==> config.mk <==
export PLATFORM = asap7
export DESIGN_NAME = sdm_dac_flat
export DESIGN_NICKNAME = d
export VERILOG_FILES = /design/src/rtl/sdm_dac_if.sv /design/src/rtl/sdm_dac.sv /design/src/flat_wrapper.sv
export SDC_FILE = /design/constraint.sdc
export NUM_CORES = 1
export LEC_CHECK = 0
export BUFFER_PORTS_ARGS = -buffer_cell BUFx2_ASAP7_75t_R
export CELL_PAD_IN_SITES_DETAIL_PLACEMENT = 0
export CELL_PAD_IN_SITES_GLOBAL_PLACEMENT = 1
export CORE_ASPECT_RATIO = 0.6
export CORE_MARGIN = 2
export CORE_UTILIZATION = 50
export CORNER = BC
export DETAILED_ROUTE_END_ITERATION = 6
export GPL_ROUTABILITY_DRIVEN = 1
export PLACE_DENSITY = 0.94
export SLEW_MARGIN = 10
export SYNTH_ARGS = -nofsm -noshare
export SYNTH_HDL_FRONTEND = slang
export SYNTH_SLANG_ARGS = --single-unit
==> constraint.sdc <==
# times in ps, capacitances in fF
create_clock -name clk -period 220 [get_ports clk]
set_clock_uncertainty 5 [all_clocks]
set_input_delay 22 -clock clk [delete_from_list [all_inputs] [get_ports clk]]
set_output_delay 22 -clock clk [all_outputs]
set_load 10 [all_outputs]
==> src/rtl/sdm_dac_if.sv <==
// Sample input handshake for the sigma-delta DAC.
// The producer drives data/valid; the DAC answers with ready.
interface sdm_dac_if #(
    parameter int WIDTH = 8
);
    logic [WIDTH-1:0] in_data;
    logic             in_valid;
    logic             in_ready;

    modport master (
        output in_data,
        output in_valid,
        input  in_ready
    );

    modport slave (
        input  in_data,
        input  in_valid,
        output in_ready
    );
endinterface

==> src/rtl/sdm_dac.sv <==
// First-order sigma-delta DAC fed by a small sample FIFO.
// One sample is consumed every OSR clocks; empty loads flag underrun.
module sdm_dac #(
    parameter int WIDTH = 8,
    parameter int DEPTH = 4,
    parameter int OSR   = 32
) (
    input  logic                   clk,
    input  logic                   reset_in,
    input  logic                   en,
    sdm_dac_if.slave               bus,
    output logic                   dac_out,
    output logic                   sample_strobe,
    output logic                   underrun,
    input  logic                   underrun_clr,
    output logic [$clog2(DEPTH):0] fifo_level
);
    localparam int AW = $clog2(DEPTH);
    localparam int PW = (OSR > 1) ? $clog2(OSR) : 1;

    localparam logic [AW:0]   FULL      = (AW + 1)'(DEPTH);
    localparam logic [AW:0]   LVL_ONE   = (AW + 1)'(1);
    localparam logic [AW-1:0] PTR_ONE   = AW'(1);
    localparam logic [PW-1:0] PHASE_MAX = PW'(OSR - 1);
    localparam logic [PW-1:0] PHASE_ONE = PW'(1);

    logic [WIDTH-1:0] mem [DEPTH];
    logic [AW-1:0]    wr_ptr;
    logic [AW-1:0]    rd_ptr;
    logic [PW-1:0]    phase;
    logic [WIDTH-1:0] cur_sample;
    logic [WIDTH-1:0] acc;
    logic [WIDTH:0]   sum;
    logic             empty;
    logic             push;
    logic             load;
    logic             pop;

    // Ready depends on occupancy only, so a full FIFO refuses a
    // push even on the cycle it pops.
    assign bus.in_ready = (fifo_level != FULL);
    assign empty        = (fifo_level == '0);
    assign push         = bus.in_valid && bus.in_ready;
    assign load         = en && (phase == '0);
    assign pop          = load && !empty;
    assign sum          = {1'b0, acc} + {1'b0, cur_sample};

    // Sample storage; contents are don't-care while level is zero.
    always_ff @(posedge clk) begin
        if (push) begin
            mem[wr_ptr] <= bus.in_data;
        end
    end

    // FIFO pointers and occupancy; pointers wrap modulo DEPTH.
    always_ff @(posedge clk or negedge reset_in) begin
        if (!reset_in) begin
            wr_ptr     <= '0;
            rd_ptr     <= '0;
            fifo_level <= '0;
        end else begin
            if (push) begin
                wr_ptr <= wr_ptr + PTR_ONE;
            end
            if (pop) begin
                rd_ptr <= rd_ptr + PTR_ONE;
            end
            unique case ({push, pop})
                2'b10:   fifo_level <= fifo_level + LVL_ONE;
                2'b01:   fifo_level <= fifo_level - LVL_ONE;
                default: fifo_level <= fifo_level;
            endcase
        end
    end

    // Sample-period counter; zero marks a load attempt, so the
    // first enabled cycle always loads.
    always_ff @(posedge clk or negedge reset_in) begin
        if (!reset_in) begin
            phase <= '0;
        end else if (!en) begin
            phase <= '0;
        end else if (phase == '0) begin
            phase <= PHASE_MAX;
        end else begin
            phase <= phase - PHASE_ONE;
        end
    end

    // Current sample register; an empty load keeps the last value.
    always_ff @(posedge clk or negedge reset_in) begin
        if (!reset_in) begin
            cur_sample <= '0;
        end else if (pop) begin
            cur_sample <= mem[rd_ptr];
        end
    end

    // First-order modulator: the accumulator carry is the output bit.
    always_ff @(posedge clk or negedge reset_in) begin
        if (!reset_in) begin
            acc           <= '0;
            dac_out       <= 1'b0;
            sample_strobe <= 1'b0;
        end else if (!en) begin
            acc           <= '0;
            dac_out       <= 1'b0;
            sample_strobe <= 1'b0;
        end else begin
            acc           <= sum[WIDTH-1:0];
            dac_out       <= sum[WIDTH];
            sample_strobe <= load;
        end
    end

    // Sticky underrun; a new empty load beats a simultaneous clear.
    always_ff @(posedge clk or negedge reset_in) begin
        if (!reset_in) begin
            underrun <= 1'b0;
        end else if (load && empty) begin
            underrun <= 1'b1;
        end else if (underrun_clr) begin
            underrun <= 1'b0;
        end
    end
endmodule

==> src/flat_wrapper.sv <==
// flat-port wrapper written by rule: the top's interface ports become plain ports
module sdm_dac_flat 
#(
    parameter int WIDTH = 8,
    parameter int DEPTH = 4,
    parameter int OSR   = 32
)
  (clk, reset_in, en, dac_out, sample_strobe, underrun, underrun_clr, fifo_level, bus_in_data, bus_in_valid, bus_in_ready);
  sdm_dac_if #(.WIDTH(WIDTH)) bus_i ();
  input  logic clk;
  input  logic reset_in;
  input  logic en;
  output logic dac_out;
  output logic sample_strobe;
  output logic underrun;
  input  logic underrun_clr;
  output logic [$clog2(DEPTH):0] fifo_level;
  input wire logic [$bits(bus_i.in_data)-1:0] bus_in_data;
  input wire logic [$bits(bus_i.in_valid)-1:0] bus_in_valid;
  output wire logic [$bits(bus_i.in_ready)-1:0] bus_in_ready;
  assign bus_i.in_data = bus_in_data;
  assign bus_i.in_valid = bus_in_valid;
  assign bus_in_ready = bus_i.in_ready;
  sdm_dac #(.WIDTH(WIDTH), .DEPTH(DEPTH), .OSR(OSR)) u_core (.clk(clk), .reset_in(reset_in), .en(en), .bus(bus_i), .dac_out(dac_out), .sample_strobe(sample_strobe), .underrun(underrun), .underrun_clr(underrun_clr), .fifo_level(fifo_level));
endmodule
Yosys cells after proc, flatten, opt, wreduce, memory -nomap -nowiden

Memory sizes are Yosys's and may differ from the RTL's. A register that Yosys moved wholly into a read port is not among the register bits.
Cells that the tools add are included.

$add $sub $neg: 6
Equality and inequality tests: 3
Muxes and demuxes: 10
Reductions and logical operators: 10

Operator list:

| kind                                              | number |
|---|---|
| two-way mux 5 bit                                 | 2 |
| adder 8 x 8 -> 9 bit                              | 1 |
| two-way mux 8 bit                                 | 1 |
| two-way mux 1 bit                                 | 6 |
| case mux 3 bit (2 select lines)                   | 1 |
| zero test 5 bit                                   | 1 |
| subtractor 5 x 1 -> 5 bit (second input constant) | 1 |
| adder 2 x 1 -> 2 bit (second input constant)      | 2 |
| logical AND 1 bit                                 | 4 |
| nonzero test 2 bit                                | 2 |
| adder 3 x 1 -> 3 bit (second input constant)      | 1 |
| zero test 3 bit                                   | 1 |
| inequality test 3 bit (second input constant)     | 1 |
| subtractor 3 x 1 -> 3 bit (second input constant) | 1 |
| == test 2 x 1 -> 1 bit (second input constant)    | 1 |
| == test 2 bit (second input constant)             | 1 |
| zero test 1 bit                                   | 2 |

Bits in registers: 23
Bits in writable memories: 32
Output and inout port bits: 7
Word-level logic and storage cells: 38
Memories: 1

Memory list:

| memory     | depth | width | rd ports | clocked after memory_dff | wr ports | RTL line      | text |
|---|---|---|---|---|---|---|---|
| u_core.mem | 4     | 8     | 1        | 1                        | 1        | sdm_dac.sv:27 | `logic [WIDTH-1:0] mem [DEPTH];` |

Logic depth before layout (Yosys ltp)

Gate-level depths: netlist of the first run.

Depth after elaboration: 5
Mapped depth: 8
Gate-level depth less buffers: 7

Least setup slack after synthesis of the first run

Ideal clock, no wire load.

Path type: register -> register
Start point: register u_core.cur_sample[0], read port of u_core.mem
End point: register u_core.acc[6]
Setup time: 14.6 ps
Arrival time: 192.1 ps
Path slack: 8.3 ps
Cell stages (with the launch flop): 8
Buffers on the path: 0
Period minus slack after synthesis: 211.7 ps
Path through: DFFASRHQNx1 > NOR2x1 > FAx1 > MAJx2 > OA221x2 > OR3x1 > XNOR2x2 > AND2x2

Longest elaborated chain between the ends: 2

RTL lines:

| what                 | RTL line       | text |
|---|---|---|
| start, declared      | sdm_dac.sv:31  | `logic [WIDTH-1:0] cur_sample;` |
| adder 8 x 8 -> 9 bit | sdm_dac.sv:46  | `assign sum = {1'b0, acc} + {1'b0, cur_sample};` |
| two-way mux 8 bit    | sdm_dac.sv:105 | `end else if (!en) begin` |
| end signal, assigned | sdm_dac.sv:110 | `acc <= sum[WIDTH-1:0];` |
| end, declared        | sdm_dac.sv:32  | `logic [WIDTH-1:0] acc;` |

Every way passes these cells.
A chain may end at the register's enable or synchronous reset.

Final worst setup path of the first run

Start point: register u_core.cur_sample[1], read port of u_core.mem
End point: register u_core.acc[6]

The elaborated chain is that of the path after synthesis.

==> flow_metrics.tcl, run 1 <==
set metrics [dict create \
    routed_wl_um 818 \
    drive_above_1_share_pct 41.1 \
    synth.largest_area_cell "DFFASRHQNx1" \
    synth_area_sq_um 46.1 \
    crit_arrival_ps 243 \
    fin_crit_sh_pct 97.6 \
    clk_pin_slew_ps 17 \
    num_antenna_cells 0 \
    port_buffers 19 \
    dp.final_hpwl_um 590 \
    cts_sinks 63 \
    track_usage_pct 5.44 \
    synth_top_area_share_pct 25.5 \
    synth_ff_type "DFFHQNx1" \
    p_leak_uw 0.0303 \
    yosys-top-cells-count "40 x AO21x1, 33 x NOR2x1, 32 x DFFHQNx1" \
    crit_path_start_kind "register" \
    finalNonFillerCells 458 \
    synth-simple-area-share_pct 20.7 \
    fp.dieArea_sq_um 188 \
    coreArea_sq_um 86.4 \
    die-height_um 11.4 \
    multi_input_area_sq_um 22.1 \
    ys_ff_latch 63 \
    tightest_slew_ps 68.1 \
    initial_core_util_pct 53.4 \
    setup_viol_count_final 0 \
    holdCritPathClass "primary input to register" \
    synth-adder-area-share_pct 1.58 \
    wl_per_cell_um 1.79 \
    cts_buffers 9 \
    vias 3150 \
    synth_comb_area_leader "simple AND/OR/NAND/NOR gates" \
    place.gp.congestion 0.517 \
    viasPerCell 6.88 \
    grt_pass1_wl_um 1350 \
    yosysWarnings 1 \
    cts_tree "built" \
    syn_area_per_cell_sq_um 0.146 \
    root_buffer "BUFx4" \
    crit_type "register to register" \
    ys_types 34 \
    drc 0 \
    insertion_delay_ps 47 \
    fin_tns_setup_ps 0 \
    clockBufferDepth 2 \
    place_inst 416 \
    io-pin-count 20 \
    synth_most_common_cell "AO21x1" \
    grt.overflow.total 0 \
    rsz0062_at_grt "no" \
    pwr_density_cell_nw_per_um2 48500 \
    nets 415 \
    grt_max_degree 20 \
    ant_nets 0 \
    rows 26 \
    max_freq_mhz 4660 \
    maxCapViolCount 0 \
    ys_seq_area_share_pct 45.7 \
    final-seq-area_sq_um 21.1 \
    endpoint_kind "register" \
    period_needed_ps 215 \
    outcome "completed" \
    synthCells 316 \
    synth_compound_area_share_pct 19.8 \
    firstDrtPassIters 2 \
    syn2layout_area_growth_pct 16.1 \
    synth_xor_area_share_pct 5.91 \
    hold_viol_final 0 \
    grt_pass1_vias 2786 \
    r2r_cells 7 \
    ys_async_sr_fraction_pct 49.2 \
    ir_drop_uv 9950 \
    die_w_um 16.4 \
    fillerInstances 437 \
    h-tree-depth 3 \
    critPathRequiredTime_ps 248 \
    max_slew_margin_pct 78.7 \
    crit_fanout 3 \
    synthTopCellsByArea "DFFASRHQNx1 25%, DFFHQNx1 20%, AO21x1 7.6%" \
    drt_iter0_markers 118 \
    hold-path-cell-count 3 \
    slew_viol_final 0 \
]
layer usage:
metal  part of all wire (%)  routed length [um]  vias to the layer above  global-route usage [%]
M1                        -                   -                     1192                       -
M2                       46                 377                     1761                    14.3
M3                       42                 341                      180                    8.84
M4                       11                  88                       17                    2.42
M5                      1.3                  11                        0                    1.29
M6                        0                   0                        0                       0
M7                        0                   0                        -                       0
worst paths after layout:
| kind | startpoint | endpoint | slack (ps) |
|---|---|---|---|
| worst max-delay path | u_core.cur_sample[1] | u_core.acc[6] | 5 |
| worst min-delay path | en | u_core.phase[3] | 7 |
| worst max register to register | u_core.cur_sample[1] | u_core.acc[6] | 5 |
| worst min register to register | u_core.cur_sample[7] | u_core.cur_sample[7] | 41 |
| max in group asynchronous | reset_in | u_core.acc[6] | 147 |
| min in group asynchronous | reset_in | u_core.phase[1] | 11 |
cell usage in the layout (no fill, tap or decap), types with 2 or more instances in the layout:
cell         Yosys  final
AND2x2          25     25
OR3x1            7      7
OA22x2           4      4
XOR2x2           7      7
INVx3            0      2
OR4x1            4      4
DFFASRHQNx1     31     31
AND3x1           6      6
NOR2x1          33     33
OR2x2            8      8
NAND3x1          3      3
OAI21x1          3      3
AND4x1           3      3
AND2x4           2      2
INVx6            0      2
NAND2x1         10     10
AO21x1          40     40
AOI21x1         10     10
INVx1           24     23
DFFHQNx1        32     32
BUFx3            3     14
BUFx2            5     44
TIEHIx1          1     31
AO21x2           4      4
BUFx4            0      9
BUFx12           0      2
XNOR2x2         10     10
MAJx2            4      4
OA211x2         12     12
OA21x2          13     13
flip-flops by register name, summed over array words and instances (netlist names):
register              flops
u_core.acc                8
u_core.cur_sample         8
u_core.dac_out            1
u_core.fifo_level         3
u_core.mem               32
u_core.phase              5
u_core.rd_ptr             2
u_core.sample_strobe      1
u_core.underrun           1
u_core.wr_ptr             2
kinds of logic after synthesis:
kind of cell	count (synthesis)
xor gates and xnor gates	17
adders and majority gates	5
AOI/OAI and AO/OA	88
buffers and inverters	39
other	1
and+or+nand+nor	103
DFF	63
worst max-delay path, cell delays in order (launching register included):
cell	delay [ps]
DFFASRHQNx1	50
INVx2	13
FAx1	22
MAJx2	29
OA221x2	23
OR3x1	24
XNOR2x2	21
AND2x2	14
power by group:
part	internal, uW	switching [uW]
combinational	724	555
sequential	753	208
clock	175	180
total	1650	944
cell type report:
class | count | area share, %
repair buffers | 59 | 8.55
well taps | 52 | 2.83
inverters | 24 | 1.99
tie cells | 31 | 2.53
multi-input cells | 213 | 41.3
flip-flops and latches | 63 | 39.4
clock inverters | 5 | 0.898
clock buffers | 11 | 2.59
per-stage QoR:
stage          worst slack [ps]  area [sq um]  total power, uW  util (%)  hold WS (ps)
6_report                   5.27          53.6             2600      62.0          6.63
4_1_cts                    3.20          53.5             2590      61.9          5.82
3_5_place_dp               3.40          49.8             2230      57.6          34.8
3_3_place_gp               6.57          49.8             2210      57.6          34.5
2_1_floorplan              8.27          47.4             2120         -        0.0965
5_1_grt                   0.359          53.6             2680      62.0          5.07
repair_timing:
action | in CTS | in global routing
gates resized for setup | 0 | 1
endpoints found under the hold margin | 72 | 0
setup buffers | 0 | 1
hold buffers | 25 | 0
setup endpoints to repair | 1 | 1
pin swaps | 1 | 1
Note: power is estimated with default switching activity, not from simulation.
==> run 2, diff against run 1 <==
--- a/config.mk
+++ b/config.mk
@@ -5,6 +5,7 @@
 export SDC_FILE = /design/constraint.sdc
 export NUM_CORES = 1
 export LEC_CHECK = 0
+export ABC_AREA = 1
 export BUFFER_PORTS_ARGS = -buffer_cell BUFx2_ASAP7_75t_R
 export CELL_PAD_IN_SITES_DETAIL_PLACEMENT = 0
 export CELL_PAD_IN_SITES_GLOBAL_PLACEMENT = 1
==> flow_metrics.tcl, run 2 <==
set metrics [dict create \
    final_common_cell "NOR2x1" \
    top_register "u_core.mem" \
    insertion_delay_ps 47 \
    track_usage_pct 5.67 \
    clk_pin_slew_ps 16 \
    ys_ff_latch 63 \
    largestRegisters "u_core.mem (32), u_core.acc (8), u_core.cur_sample (8)" \
    routed_wl_um 872 \
    place_inst 469 \
    hold_viol_final 0 \
    coreArea_sq_um 97.2 \
    cts_hold_buffers 24 \
    initial_core_util_pct 51.8 \
    fin_tns_setup_ps 0 \
    max_freq_mhz 4940 \
    synth_area_sq_um 50.4 \
    grt_max_degree 24 \
    multi_input_area_sq_um 26.1 \
    crit_fanout 5 \
    synthCells 367 \
    synth_most_common_cell "NOR2x1" \
    r2r_cells 6 \
    cts_buffers 9 \
    grt_pass1_vias 3157 \
    layout.cells.most_common_list "53 x NOR2x1, 44 x BUFx2, 40 x NAND2x1, 37 x INVx1, 37 x AO21x1" \
    vias 3301 \
    grt.overflow.total 0 \
    ant_nets 0 \
    synth_ff_type "DFFHQNx1" \
    pwr_density_cell_nw_per_um2 46500 \
    routedLengthm2_um 367 \
    syn_area_per_cell_sq_um 0.137 \
    timing.hold.ws_ps 1.84 \
    synth.largest_area_cell "DFFASRHQNx1" \
    synth_top_area_share_pct 23.3 \
    firstDrtPassIters 4 \
    ys_async_sr_fraction_pct 49.2 \
    io-pin-count 20 \
    wl_m3_um 400 \
    yosys-top-cells-count "53 x NOR2x1, 40 x NAND2x1, 37 x AO21x1, 37 x INVx1, 32 x DFFHQNx1" \
    max_slew_margin_pct 69.2 \
    fp.dieArea_sq_um 200 \
    largest_reg_flops 32 \
    drc 0 \
    crit_type "register to register" \
    post-cts-setup-buffers 0 \
    root_buffer "BUFx4" \
    power_uw 2690 \
    fillerInstances 483 \
    route.m4.wl_um 84 \
    ir_drop_uv 10400 \
    place.gp.congestion 0.554 \
    cts_resized 0 \
    critPathRequiredTime_ps 248 \
    yosysWarnings 1 \
    num_antenna_cells 0 \
    ys_seq_area_share_pct 41.9 \
    final-seq-area_sq_um 21.1 \
    rsz0062_at_grt "no" \
    maxCapViolCount 0 \
    outcome "completed" \
    finalNonFillerCells 510 \
    wl_per_cell_um 1.71 \
    cts_sinks 63 \
    die_w_um 17.0 \
    p_leak_uw 0.0309 \
    drive_above_1_share_pct 30.6 \
    die-height_um 11.8 \
    nets 463 \
    grt_pass1_wl_um 1460 \
    ys_types 28 \
    clockBufferDepth 2 \
    fin_crit_sh_pct 92.0 \
    r2r_slack_ps 18 \
    setup_viol_count_final 0 \
    crit_arrival_ps 230 \
    cts_tree "built" \
    viasPerCell 6.47 \
    holdCritPathClass "primary input to asynchronous set/reset pin" \
    endpoint_kind "register" \
    rows 28 \
    port_buffers 19 \
    period_needed_ps 202 \
    h-tree-depth 3 \
    dp.final_hpwl_um 663 \
    drt_iter0_markers 69 \
    timing.rr.start "u_core.fifo_level[2]" \
    slew_viol_final 0 \
    r2r-end "u_core.fifo_level[0]" \
    syn2layout_area_growth_pct 15.0 \
    tightest_slew_ps 98.5 \
    synthTopCellsByArea "DFFASRHQNx1 23%, DFFHQNx1 19%, NOR2x1 9.2%" \
    post-route-util_pct 59.6 \
    crit_path_start_kind "register" \
]
-- run 2: cell count changes after synthesis, sizes merged, moves of 5 or more --
cell,delta
NAND2,+36
NOR2,+22
OAI21,+22
AND2,-16
INV,+15
OA21,+15
OA211,-12
AOI21,+8
AO21,-7
OR3,-7
OR2,-6
XNOR2,-5
-- run 2: kinds of logic (layout without fill, tap and decap cells) --
group	Yosys count	in the layout	synth area share, %
other	1	31	0.0869
AND/OR/NAND/NOR	123	123	23.3
adder cells (fa/ha/maj)	1	1	0.405
AO/OA/AOI/OAI	111	111	22.9
buffers and inverters	52	109	6.28
XOR/XNOR	16	16	5.10
flip-flops	63	63	41.9
-- run 2: worst max-delay path: stages, from the launching register on --
cell and delay, ps:
DFFASRHQNx1 64, AND3x1 31, INVx1 13, NAND2x2 18
NAND2x1 14, NAND2x1 17, XOR2x2 26
-- run 2: worst max path at each step --
stage	startpoint	endpoint	slack, ps	cells past startpoint
final	u_core.fifo_level[2]	u_core.fifo_level[0]	18	6
after detailed placement	u_core.phase[0]	u_core.fifo_level[2]	21	8
after CTS	u_core.fifo_level[2]	u_core.fifo_level[0]	19	6
after global placement	u_core.phase[0]	u_core.fifo_level[2]	23	8
after floorplan	u_core.fifo_level[2]	u_core.mem[3][5]	2	8
after global routing	u_core.phase[0]	u_core.fifo_level[2]	10	8
-- run 2: cell type report --
class / instances / area share (%)
inverters: 39 / 3.15
tie cells: 31 / 2.34
repair buffers: 54 / 7.05
flip-flops and latches: 63 / 36.4
clock buffers: 12 / 2.69
clock inverters: 4 / 0.529
multi-input cells: 251 / 45.0
well taps: 56 / 2.82
-- run 2: layer usage --
layer / GRT usage (%) / share of wire (%) / up-vias
M7: 0 / 0 / -
M6: 0 / 0 / 0
M5: 1.50 / 2.2 / 0
M4: 2.31 / 9.6 / 21
M3: 10.4 / 46 / 175
M2: 13.5 / 42 / 1801
M1: - / - / 1304
-- run 2: power by group --
| group | switching (uW) | total, uW | internal (uW) |
|---|---|---|---|
| Clock | 165 | 353 | 188 |
| Combinational | 761 | 1410 | 653 |
| Sequential | 195 | 926 | 731 |
-- run 2: per-stage QoR --
stage                     instance area, sq um  setup WS, ps
final                                     57.9          17.5
after global routing                      57.9          9.63
after CTS                                 57.8          18.6
after floorplan                           51.7          1.82
after global placement                    54.2          23.0
after detailed placement                  54.2          21.1
